==> src/rtl/divider_pkg.sv <==
// Shared types and constants for the divider sequencer: operand width, step
// word constants, state encoding and the final-step clamp helper.
package divider_pkg;

    localparam int N  = 8;
    localparam int TW = $clog2(N);

    localparam logic [TW-1:0]  T_MIN      = TW'(32'd3);
    localparam logic [TW-1:0]  T_MAX      = TW'(N - 32'd1);
    localparam logic [2*N-1:0] DZ_RESULT  = {(2*N){1'b1}};
    localparam logic [N-1:0]   STEP_PARK  = {{(N-1){1'b0}}, 1'b1};
    localparam logic [N-1:0]   STEP_FIRST = {{(N-2){1'b0}}, 2'b10};

    typedef enum logic [1:0] {
        IDLE = 2'd0,
        RUN  = 2'd1,
        HOLD = 2'd2
    } state_t;

    // At least one multiply iteration, never past the top bit of the step word.
    function automatic logic [TW-1:0] clamp_t(input logic [TW-1:0] t);
        logic [TW-1:0] r;
        if (int'(t) < int'(T_MIN)) begin
            r = T_MIN;
        end else if (int'(t) > int'(T_MAX)) begin
            r = T_MAX;
        end else begin
            r = t;
        end
        return r;
    endfunction

endpackage

==> src/rtl/step_ring.sv <==
// One-hot step word generator: loads the first datapath step, advances one
// position per cycle and parks back at bit 0 after the final step.
module step_ring
    import divider_pkg::*;
(
    input  logic          clk,
    input  logic          reset,
    input  logic          load,
    input  logic          park,
    input  logic          advance,
    input  logic [TW-1:0] t,
    output logic [N-1:0]  step,
    output logic          last
);

    logic [N-1:0] step_r;
    logic [N-1:0] step_next_s;

    // Next step word; running off the top parks instead of emptying the word.
    always_comb begin
        step_next_s = step_r;
        if (load) begin
            step_next_s = STEP_FIRST;
        end else if (park) begin
            step_next_s = STEP_PARK;
        end else if (advance) begin
            step_next_s = step_r[N-1] ? STEP_PARK : {step_r[N-2:0], 1'b0};
        end else begin
            step_next_s = step_r;
        end
    end

    // Step word register.
    always_ff @(posedge clk or posedge reset) begin
        if (reset) begin
            step_r <= STEP_PARK;
        end else begin
            step_r <= step_next_s;
        end
    end

    assign step = step_r;
    assign last = step_r[t];

endmodule

==> src/rtl/divider_sequencer.sv <==
// Sequencer for the approximate divider datapath: request handshake, operand
// latching, one-hot step generation and result capture with backpressure.
module divider_sequencer
    import divider_pkg::*;
(
    input  logic           clk,
    input  logic           reset,
    input  logic           in_valid,
    output logic           in_ready,
    input  logic [N-1:0]   in_a,
    input  logic [N-1:0]   in_b,
    input  logic [TW-1:0]  in_t,
    output logic [N-1:0]   step,
    output logic [N-1:0]   op_a,
    output logic [N-1:0]   op_b,
    output logic [TW-1:0]  op_t,
    output logic           eb_capture,
    input  logic [2*N-1:0] dp_q,
    input  logic [2*N-1:0] dp_qc,
    output logic           out_valid,
    input  logic           out_ready,
    output logic [2*N-1:0] out_q,
    output logic [2*N-1:0] out_qc,
    output logic           out_dz,
    output logic           busy
);

    state_t         state_r;
    state_t         state_next_s;
    logic           accept_s;
    logic           dz_req_s;
    logic           ring_load_s;
    logic           ring_park_s;
    logic           ring_adv_s;
    logic           ring_last_s;
    logic           capture_s;
    logic [N-1:0]   op_a_r;
    logic [N-1:0]   op_b_r;
    logic [TW-1:0]  op_t_r;
    logic [2*N-1:0] out_q_r;
    logic [2*N-1:0] out_qc_r;
    logic           out_dz_r;
    logic           out_valid_r;
    logic           busy_r;

    assign accept_s    = in_valid && in_ready;
    assign dz_req_s    = (in_b == {N{1'b0}});
    assign ring_load_s = accept_s && !dz_req_s;

    step_ring u_step_ring (
        .clk     (clk),
        .reset   (reset),
        .load    (ring_load_s),
        .park    (ring_park_s),
        .advance (ring_adv_s),
        .t       (op_t_r),
        .step    (step),
        .last    (ring_last_s)
    );

    // FSM state register.
    always_ff @(posedge clk or posedge reset) begin
        if (reset) begin
            state_r <= IDLE;
        end else begin
            state_r <= state_next_s;
        end
    end

    // FSM next state; a divide-by-zero request skips straight to HOLD.
    always_comb begin
        state_next_s = state_r;
        case (state_r)
            IDLE: begin
                if (accept_s) begin
                    state_next_s = dz_req_s ? HOLD : RUN;
                end else begin
                    state_next_s = IDLE;
                end
            end
            RUN: begin
                if (ring_last_s) begin
                    state_next_s = HOLD;
                end else begin
                    state_next_s = RUN;
                end
            end
            HOLD: begin
                if (accept_s) begin
                    state_next_s = dz_req_s ? HOLD : RUN;
                end else if (out_ready) begin
                    state_next_s = IDLE;
                end else begin
                    state_next_s = HOLD;
                end
            end
            default: state_next_s = IDLE;
        endcase
    end

    // FSM outputs; in HOLD a new request rides on the result handshake.
    always_comb begin
        in_ready    = 1'b0;
        ring_park_s = 1'b0;
        ring_adv_s  = 1'b0;
        capture_s   = 1'b0;
        case (state_r)
            IDLE: in_ready = 1'b1;
            RUN: begin
                if (ring_last_s) begin
                    ring_park_s = 1'b1;
                    capture_s   = 1'b1;
                end else begin
                    ring_adv_s  = 1'b1;
                end
            end
            HOLD:    in_ready = out_ready;
            default: in_ready = 1'b0;
        endcase
    end

    // Operand registers, held from accept until the next accept.
    always_ff @(posedge clk or posedge reset) begin
        if (reset) begin
            op_a_r <= {N{1'b0}};
            op_b_r <= {N{1'b0}};
            op_t_r <= T_MIN;
        end else if (accept_s) begin
            op_a_r <= in_a;
            op_b_r <= in_b;
            op_t_r <= clamp_t(in_t);
        end
    end

    // Result registers: datapath quotients on the final step, saturated on zero divisor.
    always_ff @(posedge clk or posedge reset) begin
        if (reset) begin
            out_q_r  <= {(2*N){1'b0}};
            out_qc_r <= {(2*N){1'b0}};
            out_dz_r <= 1'b0;
        end else if (capture_s) begin
            out_q_r  <= dp_q;
            out_qc_r <= dp_qc;
            out_dz_r <= 1'b0;
        end else if (accept_s && dz_req_s) begin
            out_q_r  <= DZ_RESULT;
            out_qc_r <= DZ_RESULT;
            out_dz_r <= 1'b1;
        end
    end

    // Status flags registered from the next state so they track state_r exactly.
    always_ff @(posedge clk or posedge reset) begin
        if (reset) begin
            out_valid_r <= 1'b0;
            busy_r      <= 1'b0;
        end else begin
            out_valid_r <= (state_next_s == HOLD);
            busy_r      <= (state_next_s != IDLE);
        end
    end

    assign op_a       = op_a_r;
    assign op_b       = op_b_r;
    assign op_t       = op_t_r;
    assign out_q      = out_q_r;
    assign out_qc     = out_qc_r;
    assign out_dz     = out_dz_r;
    assign out_valid  = out_valid_r;
    assign busy       = busy_r;
    assign eb_capture = step[1];

endmodule

==> config.mk <==
export PLATFORM = asap7
export DESIGN_NAME = divider_sequencer
export DESIGN_NICKNAME = d
export VERILOG_FILES = /design/src/rtl/divider_pkg.sv /design/src/rtl/step_ring.sv /design/src/rtl/divider_sequencer.sv
export SDC_FILE = /design/constraint.sdc
export NUM_CORES = 1
export LEC_CHECK = 0
export BUFFER_PORTS_ARGS = -buffer_cell BUFx2_ASAP7_75t_R
export CORE_ASPECT_RATIO = 1.75
export CORE_UTILIZATION = 50
export CORNER = WC
export DETAILED_ROUTE_END_ITERATION = 12
export PLACE_DENSITY = 0.78
export SETUP_SLACK_MARGIN = 15.0
export SLEW_MARGIN = 20
export SYNTH_ARGS = -nofsm -noshare
export SYNTH_HDL_FRONTEND = slang
export SYNTH_SLANG_ARGS = --single-unit
==> constraint.sdc <==
# times in ps, capacitances in fF
create_clock -name clk -period 1070 [get_ports clk]
set_input_delay 160.5 -clock clk [delete_from_list [all_inputs] [get_ports clk]]
set_output_delay 160.5 -clock clk [all_outputs]
set_load 0.5 [all_outputs]
==> flow_metrics.py, run 1 <==
metrics = {
    "placement": {
        "dp_hpwl_um": 805,
        "placedCellCount": 594,
        "io_buffers": 118,
        "post_dp_cell_area_um2": 63.2,
        "place_congestion": 0.534,
    },
    "sta": {
        "tightest_slew_ps": 204,
        "tns_ps": 0,
        "min_period_over_period": 0.557,
        "rsz0062_at_grt": "false",
        "setup_viol": 0,
        "hold_viol_final": 0,
        "slew_headroom": 0.364,
        "fin_crit_ps": 596,
        "fin_worst_skew_ps": 5.55,
        "clock.fmax_mhz": 1680,
        "slew_viol_final": 0,
    },
    "floorplan": {
        "initial_core_util": 0.513,
        "core_um2": 101,
        "die_x_um": 9.68,
        "die-area_um2": 149,
        "die_y_um": 15.4,
        "io_pins": 119,
        "rows": 49,
    },
    "worst_hold_path": {
        "hp-class": "flop to flop",
    },
    "cts": {
        "postCtsHoldBufs": 0,
        "max-clock-path-buffers": 2,
        "post_cts_resized": 0,
        "cts_sinks": 63,
        "cts_tree": "done",
        "cts_max_level": 3,
        "cts_root_buf": "BUFx4",
        "clk_pin_slew_ps": 29,
        "cts_made_buffers": 9,
        "clkLatencyLatePin_ps": 89,
        "post-cts-setup-buffers": 0,
    },
    "power": {
        "p_total_w": 0.000317,
        "p_per_area_nw_per_um2": 4870,
        "p_clk_frac": 0.121,
        "p_sw_w": 0.000108,
        "combPwrFrac": 0.518,
        "p_sw_frac": 0.340,
        "power_leakage_nw": 595,
        "ir_drop_v": 0.00134,
        "intPower_w": 0.000209,
        "pwr-share-seq": 0.361,
    },
    "synth": {
        "syn_area_um2": 51.6,
        "yosysSeqAreaShare": 0.463,
        "syn_inst": 341,
        "yosysWarnings": 1,
        "syn_avg_cell_area_um2": 0.151,
        "synth_compound_area_frac": 0.288,
        "ys_seq_elements": 63,
        "synth.distinct_cells": 24,
        "synth_comb_area_leader": "compound AO/OA/AOI/OAI gates",
        "synth_xor_area_frac": 0,
        "synth_fa_ha_area_frac": 0,
        "synth_simple_gate_area_frac": 0.134,
    },
    "grt": {
        "grt_use_total": 0.0877,
        "grt_pass1_wl_mm": 1.64,
        "first_global_vias": 3491,
        "grt_max_degree": 39,
        "grt_overflow_total": 0,
    },
    "critical_path": {
        "cp_top_family": "simple AND/OR/NAND/NOR gates",
        "required_ps": 1152,
        "cp_slowest_cell": "DFFASRHQNx1",
        "path_class": "flop to flop",
        "end_kind": "flop",
        "critical_path_arrival_ps": 677,
        "start_kind": "flop",
        "critPathBufInv": 1,
        "cp_cell_sequence": "OA21x2, NAND2x1, OR2x2, BUFx2, NAND2x1, OA21x2",
        "crit_fanout": 20,
        "max_stage_delay_ps": 122,
    },
    "detailed_routing": {
        "drtIter0Drc": 67,
        "wire_per_inst_um": 1.69,
        "routed-wl-m4_um": 98,
        "routed_wl_mm": 1.03,
        "drtPass1Iterations": 2,
        "wl_m3_um": 537,
        "antenna_left": 0,
        "dr_total_vias": 3560,
        "wl_m2_um": 322,
        "via_per_inst": 5.84,
        "route.detailed.drc": 0,
    },
    "finish": {
        "drive_gt1_frac": 0.502,
        "design_area_um2": 65.2,
        "syn_to_final_growth_pct": 26.4,
        "fin_cells": 610,
        "final_nets": 564,
        "final_core_util": 0.648,
        "n_antenna_cell": 0,
    },
    "run": {
        "drv_cap": 0,
    },
    "run_status": {
        "run_status": "completed",
    },
}
-- routing by layer --
metal,share of wire,track usage
M6,0,0
M7,0,0
M5,0.069,0.0442
M4,0.095,0.0446
M3,0.52,0.182
M2,0.31,0.159
-- logic make-up (layout without fill, tap and decap cells) --
logic type | count (synthesis) | count (layout)
flip-flops | 63 | 63
buffers and inverters | 96 | 205
other | 1 | 63
AO/OA/AOI/OAI | 103 | 103
AND/OR/NAND/NOR | 78 | 78
-- stage by stage --
stage,setup WS [ps],hold slack (ps)
after floorplan,518,81.5
after global placement,429,88.2
after detailed placement,418,89.3
after CTS,473,89.0
after global routing,449,94.0
final,474,88.4
-- synth_stat cells (all sizes together) --
library cell / count / share of area
TIEHI: 1 / 0.00085
INV: 65 / 0.055
NAND2: 38 / 0.064
OR5: 1 / 0.0023
OR4: 1 / 0.0020
NOR2: 1 / 0.0017
BUF: 31 / 0.059
OA22: 2 / 0.0056
OA21: 53 / 0.10
AOI21: 3 / 0.0068
AND4: 1 / 0.0020
OR2: 21 / 0.036
OR3: 3 / 0.0051
DFFASRHQN: 63 / 0.46
AND2: 7 / 0.012
AND3: 5 / 0.0085
AO21: 6 / 0.010
AO221: 1 / 0.0028
AO32: 6 / 0.014
AO211: 32 / 0.14
-- area by class of cell --
class,instances,area (µm²)
clock buffer,14,1.62
fill,565,35.5
inverter,65,2.89
multi-input combinational,181,21.8
sequential,63,23.9
tap,98,2.86
tie,63,2.76
timing repair buffer,126,9.45
-- state kept, by name (all words and copies together) (netlist names) --
register / cells
out_q: 16
out_qc: 16
op_a: 8
op_b: 8
u_step_ring.step: 8
op_t: 3
busy: 1
out_dz: 1
out_valid: 1
state_r: 1
-- power groups by stage --
stage	combinational (W)	sequential [W]	clock, W
floorplan	0.000126	0.000113	0
global placement	0.000158	0.000116	0
detailed placement	0.000161	0.000116	0
CTS	0.000161	0.000115	0.0000390
global route	0.000174	0.000116	0.0000408
finish	0.000164	0.000115	0.0000385
-- cell usage in the layout (no fill, tap or decap) --
cell type,n
BUFx8,2
BUFx10,3
AND3x1,5
BUFx2,126
AO21x1,6
INVx1,63
AO221x1,1
OR4x1,1
OR3x1,3
BUFx4,9
NOR2x1,1
OR2x4,1
INVx2,1
AOI21x1,3
INVx3,1
AO211x2,32
NAND2x1,38
OR5x1,1
OR2x2,20
AO32x1,6
OA21x2,53
DFFASRHQNx1,63
AND2x2,7
TIEHIx1,63
OA22x2,2
AND4x1,1
-- path summary, 6_finish.rpt --
check                           endpoint      start  slack, ps  cells past startpoint
worst max register to register  out_q[8]  out_valid        474                      6
worst min-delay path              out_dz     out_dz         88                      1
min in group asynchronous       out_q[2]      reset        111                      2
worst max-delay path            out_q[8]  out_valid        474                      6
worst min register to register    out_dz     out_dz         88                      1
max in group asynchronous        op_t[1]      reset        731                      3
(Power assumes the default switching activity.)
==> run 2, diff against run 1 <==
==> constraint.sdc (replaced) <==
# times in ps, capacitances in fF
create_clock -name clk -period 625 [get_ports clk]
set_input_delay 93.75 -clock clk [delete_from_list [all_inputs] [get_ports clk]]
set_output_delay 93.75 -clock clk [all_outputs]
set_load 0.5 [all_outputs]
==> run 2 against run 1 <==
Wire length grew 3.3%. Hold slack lost 36 ps. Maximum frequency grew 19%.
==> flow_metrics.py, run 2 (synthesis gave the netlist of run 1 again) <==
metrics = {
    "run_status": {
        "run_status": "completed",
    },
    "critical_path": {
        "critical_path_arrival_ps": 560,
        "cp_slowest_cell": "DFFASRHQNx1",
        "reg2regPathDepth": 6,
        "r2r_start": "op_t[1]",
        "required_ps": 685,
        "crit_fanout": 34,
        "reg2reg_to": "out_q[14]",
        "max_stage_delay_ps": 118,
        "path_class": "flop to flop",
        "critPathBufInv": 1,
        "rrSetupSlack_ps": 125,
        "end_kind": "flop",
        "cp_top_family": "compound AO/OA/AOI/OAI gates",
        "cp_cell_sequence": "AND2x2, AO21x1, OA22x2, AOI21x1, BUFx2, OA21x2",
        "start_kind": "flop",
    },
    "finish": {
        "drive_gt1_frac": 0.503,
        "n_antenna_cell": 0,
        "multi_input_area_um2": 21.8,
        "seq_area_um2": 23.9,
        "final_common_cell": "BUFx2",
        "final_cell_mix": "121 x BUFx2, 63 x INVx1, 63 x DFFASRHQNx1, 63 x TIEHIx1, 53 x OA21x2",
        "syn_to_final_growth_pct": 27.3,
        "num-fill-cells": 554,
        "final_nets": 563,
    },
    "sta": {
        "layout_setup_ws_ps": 125,
        "fin_crit_ps": 500,
        "clock.fmax_mhz": 2000,
        "tightest_slew_ps": 213,
        "rsz0062_at_grt": "false",
        "holdWs_ps": 52.2,
        "setup_viol": 0,
        "min_period_over_period": 0.800,
        "slew_viol_final": 0,
        "fin_worst_skew_ps": 4.98,
        "slew_headroom": 0.334,
        "tns_ps": 0,
        "hold_viol_final": 0,
    },
    "floorplan": {
        "initial_core_util": 0.513,
        "die_y_um": 15.4,
        "core_um2": 101,
        "die_x_um": 9.68,
        "die-area_um2": 149,
        "io_pins": 119,
        "rows": 49,
    },
    "power": {
        "p_sw_w": 0.000188,
        "intPower_w": 0.000369,
        "combPwrFrac": 0.496,
        "power_leakage_nw": 606,
        "p_clk_frac": 0.152,
        "p_sw_frac": 0.337,
        "ir_drop_v": 0.00226,
        "p_per_area_nw_per_um2": 8470,
        "pwr-share-seq": 0.352,
    },
    "placement": {
        "dp_hpwl_um": 814,
        "dp_slack_ps": 103,
        "io_buffers": 118,
        "place_congestion": 0.565,
    },
    "cts": {
        "clkLatencyLatePin_ps": 89,
        "cts_sinks": 63,
        "cts_made_buffers": 9,
        "post_cts_resized": 0,
        "max-clock-path-buffers": 2,
        "post-cts-setup-buffers": 0,
        "cts_tree": "done",
        "postCtsHoldBufs": 0,
        "clk_pin_slew_ps": 32,
        "cts_root_buf": "BUFx4",
        "cts_max_level": 3,
    },
    "worst_hold_path": {
        "hold_end": "out_q[15]",
        "min_path_cells": 3,
        "min-delay-start": "dp_q[15]",
        "hp-class": "input port to flop",
    },
    "detailed_routing": {
        "routed_wl_mm": 1.06,
        "wire_per_inst_um": 1.74,
        "dr_total_vias": 3550,
        "antenna_left": 0,
        "drtIter0Drc": 37,
        "drtPass1Iterations": 4,
        "via_per_inst": 5.81,
        "route.detailed.drc": 0,
    },
    "grt": {
        "first_global_vias": 3714,
        "grt_max_degree": 47,
        "grt_use_total": 0.0935,
        "grt_overflow_total": 0,
        "grt_pass1_wl_mm": 1.74,
    },
    "run": {
        "drv_cap": 0,
    },
}
[run 2: metrics by stage]
stage,cells,utilization,total power (W),instance area [µm²]
floorplan,403,-,0.000409,54.3
CTS,611,0.652,0.000560,65.7
global route,611,0.652,0.000581,65.7
detailed placement,595,0.630,0.000476,63.5
finish,611,0.652,0.000557,65.7
global placement,595,0.630,0.000471,63.5
[run 2: layout make-up]
cell class                 count  area share
sequential                    63       0.363
multi-input combinational    181       0.332
timing repair buffer         125       0.142
inverter                      65      0.0439
tap                           98      0.0435
tie                           63      0.0419
clock buffer                  16      0.0339
[run 2: layer usage]
layer | up-vias | routed length [µm] | global-route usage
M5 | 0 | 70 | 0.0451
M6 | 0 | 0 | 0
M1 | 1366 | - | -
M2 | 1908 | 331 | 0.170
M3 | 204 | 557 | 0.195
M7 | - | 0 | 0
M4 | 72 | 106 | 0.0480
[run 2: how the worst max path moves through the flow]
stage,endpoint,start,depth (start not counted)
global route,out_qc[1],op_t[1],6
floorplan,op_t[0],reset,1
finish,out_q[14],op_t[1],6
detailed placement,out_q[0],in_b[6],7
CTS,out_q[14],op_t[1],6
global placement,out_qc[7],in_b[6],7
[run 2: power by group through the flow]
stage | sequential (W) | clock, W | combinational, W
floorplan | 0.000193 | 0 | 0.000215
global placement | 0.000198 | 0 | 0.000273
detailed placement | 0.000198 | 0 | 0.000278
CTS | 0.000196 | 0.0000850 | 0.000279
global route | 0.000199 | 0.0000885 | 0.000293
finish | 0.000196 | 0.0000845 | 0.000276
[run 2: worst reg2reg max path, stage delays in order (launching register included)]
cell         delay, ps
DFFASRHQNx1        118
AND2x2              49
AO21x1              33
OA22x2              63
AOI21x1             25
BUFx2              100
OA21x2              82
==> run 3, diff against run 2 <==
--- a/config.mk
+++ b/config.mk
@@ -5,9 +5,10 @@
 export SDC_FILE = /design/constraint.sdc
 export NUM_CORES = 1
 export LEC_CHECK = 0
+export ABC_AREA = 1
 export BUFFER_PORTS_ARGS = -buffer_cell BUFx2_ASAP7_75t_R
 export CORE_ASPECT_RATIO = 1.75
-export CORE_UTILIZATION = 50
+export CORE_UTILIZATION = 47
 export CORNER = WC
 export DETAILED_ROUTE_END_ITERATION = 12
 export PLACE_DENSITY = 0.78
==> constraint.sdc (replaced) <==
# times in ps, capacitances in fF
create_clock -name clk -period 430 [get_ports clk]
set_input_delay 64.5 -clock clk [delete_from_list [all_inputs] [get_ports clk]]
set_output_delay 64.5 -clock clk [all_outputs]
set_load 0.5 [all_outputs]
==> run 3 against run 2 <==
Clock power increased by 25%. Cell count increased by 8.3%. Wire length is 5.0% lower. Sequential cell count unchanged. Combinational power increased by 39%. Via count shrank 0.93%. Final area rose by 1.0%. Clock skew grew 0.95 ps. Non-clock buffer count is 55 higher.
==> flow_metrics.py, run 3 <==
metrics = {
    "run_status": {
        "run_status": "completed",
    },
    "grt": {
        "first_global_vias": 3437,
        "grt_use_total": 0.0858,
        "grt_overflow_total": 0,
        "grt_pass1_wl_mm": 1.55,
        "grt_max_degree": 33,
    },
    "placement": {
        "dp_hpwl_um": 773,
        "placedCellCount": 597,
        "post_dp_cell_area_um2": 60.2,
        "place_congestion": 0.559,
        "io_buffers": 118,
    },
    "cts": {
        "cts_sinks": 63,
        "cts_tree": "done",
        "clkLatencyLatePin_ps": 89,
        "clk_pin_slew_ps": 32,
        "cts_root_buf": "BUFx4",
        "max-clock-path-buffers": 2,
        "cts_made_buffers": 9,
        "cts_max_level": 3,
    },
    "floorplan": {
        "core_um2": 96.6,
        "rows": 48,
        "die_x_um": 9.52,
        "initial_core_util": 0.482,
        "io_pins": 119,
        "die_y_um": 15.2,
        "die-area_um2": 144,
    },
    "sta": {
        "slew_headroom": 0.490,
        "hold_viol_final": 0,
        "tightest_slew_ps": 163,
        "tns_ps": 0,
        "setup_viol": 0,
        "slew_viol_final": 0,
        "fin_worst_skew_ps": 5.94,
        "min_period_over_period": 0.935,
        "fin_crit_ps": 402,
        "holdWs_ps": 3.89,
        "clock.fmax_mhz": 2490,
        "rsz0062_at_grt": "false",
    },
    "synth": {
        "synth_simple_gate_area_frac": 0.192,
        "ys_seq_elements": 63,
        "synth_compound_area_frac": 0.181,
        "syn_area_um2": 46.5,
        "synth_fa_ha_area_frac": 0,
        "syn_avg_cell_area_um2": 0.144,
        "synth_largest_area_cell": "DFFASRHQNx1",
        "synth_async_sr_flop_share": 1.00,
        "synth_commonest_cells": "74 x INVx1, 63 x DFFASRHQNx1, 58 x NOR2x1",
        "yosysSeqAreaShare": 0.513,
        "netlist.area_leader.share": 0.513,
        "synth_xor_area_frac": 0,
        "synthFlopType": "DFFASRHQNx1",
        "yosysWarnings": 1,
        "synth_comb_area_leader": "simple AND/OR/NAND/NOR gates",
        "synth_area_leaders": "DFFASRHQNx1 51%, NOR2x1 11%, AOI21x1 11%",
        "syn_inst": 322,
        "synth.most_common_cell": "INVx1",
        "synth.distinct_cells": 22,
    },
    "finish": {
        "final_cell_mix": "166 x BUFx2, 71 x INVx1, 63 x DFFASRHQNx1, 63 x TIEHIx1, 58 x NOR2x1",
        "syn_to_final_growth_pct": 42.7,
        "drive_gt1_frac": 0.380,
        "final_common_cell": "BUFx2",
        "num-fill-cells": 531,
        "n_antenna_cell": 0,
        "final_nets": 616,
        "multi_input_area_um2": 17.5,
        "fin_cells": 662,
        "design_area_um2": 66.4,
        "seq_area_um2": 23.9,
    },
    "detailed_routing": {
        "dr_total_vias": 3517,
        "wl_m3_um": 551,
        "via_per_inst": 5.31,
        "wire_per_inst_um": 1.53,
        "routed_wl_mm": 1.01,
        "top_layer": "M5",
        "antenna_left": 0,
        "route.detailed.drc": 0,
        "routed-wl-m4_um": 78,
        "wl_m2_um": 309,
        "drtIter0Drc": 32,
        "drtPass1Iterations": 3,
    },
    "power": {
        "p_per_area_nw_per_um2": 11400,
        "p_total_w": 0.000759,
        "power_leakage_nw": 643,
        "ir_drop_v": 0.00317,
    },
    "critical_path": {
        "required_ps": 490,
        "end_kind": "flop",
        "start_kind": "flop",
        "crit_fanout": 6,
        "cp_slowest_cell": "DFFASRHQNx1",
        "path_class": "flop to flop",
        "max_stage_delay_ps": 103,
        "critical_path_arrival_ps": 462,
        "cp_cell_sequence": "BUFx6f, INVx11, NOR2x1, OAI21x1, AOI21x1, OAI21x1, BUFx6f, BUFx4f, NOR2x1, AOI21x1",
    },
    "run": {
        "drv_cap": 0,
    },
    "worst_hold_path": {
        "hp-class": "input port to flop",
    },
}
==> run 3: cell types whose count changed in the layout (fill, tap and decap cells not counted), sizes merged, moves of 12 or more <==
cell   change
NOR2      +58
BUF       +52
OA21      -51
AOI21     +40
AO211     -32
OR2       -21
NAND2     -19
INV       +16
AO21      +12
==> run 3: what timing repair did <==
item | in CTS | in global routing
resized for setup | 0 | 21
setup endpoints to repair | 0 | 39
endpoints found under the hold margin | 16 | 25
hold buffers | 16 | 25
setup buffers | 0 | 5
==> run 3: final cells by class <==
cell class / count / area share
Multi-Input combinational cell: 166 / 0.263
Tie cell: 63 / 0.0415
Clock inverter: 3 / 0.00395
Timing Repair Buffer: 180 / 0.210
Tap cell: 96 / 0.0422
Sequential cell: 63 / 0.360
Inverter: 78 / 0.0556
Clock buffer: 13 / 0.0242
==> run 3: final timing paths <==
| path | to | slack (ps) | startpoint | cells after the start |
|---|---|---|---|---|
| worst max-delay path | out_q[15] | 28 | op_t[1] | 10 |
| worst min register to register | out_q[9] | 82 | out_q[9] | 1 |
| max in group asynchronous | out_qc[3] | 302 | reset | 3 |
| worst min-delay path | out_qc[1] | 4 | dp_qc[1] | 3 |
| worst max register to register | out_q[15] | 28 | op_t[1] | 10 |
| min in group asynchronous | out_valid | 6 | reset | 2 |
==> run 3: power breakdown <==
group / internal, W / leakage (nW) / switching, W / total, W
combinational: 0.000177 / 449 / 0.000207 / 0.000385
clock: 0.0000568 / 32.8 / 0.0000488 / 0.000106
sequential: 0.000222 / 161 / 0.0000462 / 0.000268
total: 0.000456 / 643 / 0.000302 / 0.000759
==> run 3: logic make-up (layout without fill, tap and decap cells) <==
family | Yosys count | after routing
flip-flops | 63 | 63
AO/OA/AOI/OAI | 76 | 76
buffers and inverters | 92 | 274
other | 1 | 63
AND/OR/NAND/NOR | 90 | 90
==> run 3: metrics by stage <==
stage	worst slack, ps	utilization
after floorplan	16.4	-
after global placement	23.1	0.623
after detailed placement	16.8	0.623
after CTS	15.4	0.655
after global routing	10.8	0.688
final	28.0	0.688
==> run 3: per-layer routing <==
layer	up-vias	GRT usage
M7	-	0
M6	0	0
M5	0	0.0502
M4	83	0.0283
M3	212	0.185
M2	1841	0.156
M1	1381	-
==> run 3: worst max-delay path, delay by kind of cell (launching register included) <==
| kind | cells | cell delay (ps) |
|---|---|---|
| buffers and inverters | 4 | 132 |
| flip-flops | 1 | 103 |
| AO/OA/AOI/OAI | 4 | 96 |
| AND/OR/NAND/NOR | 2 | 38 |
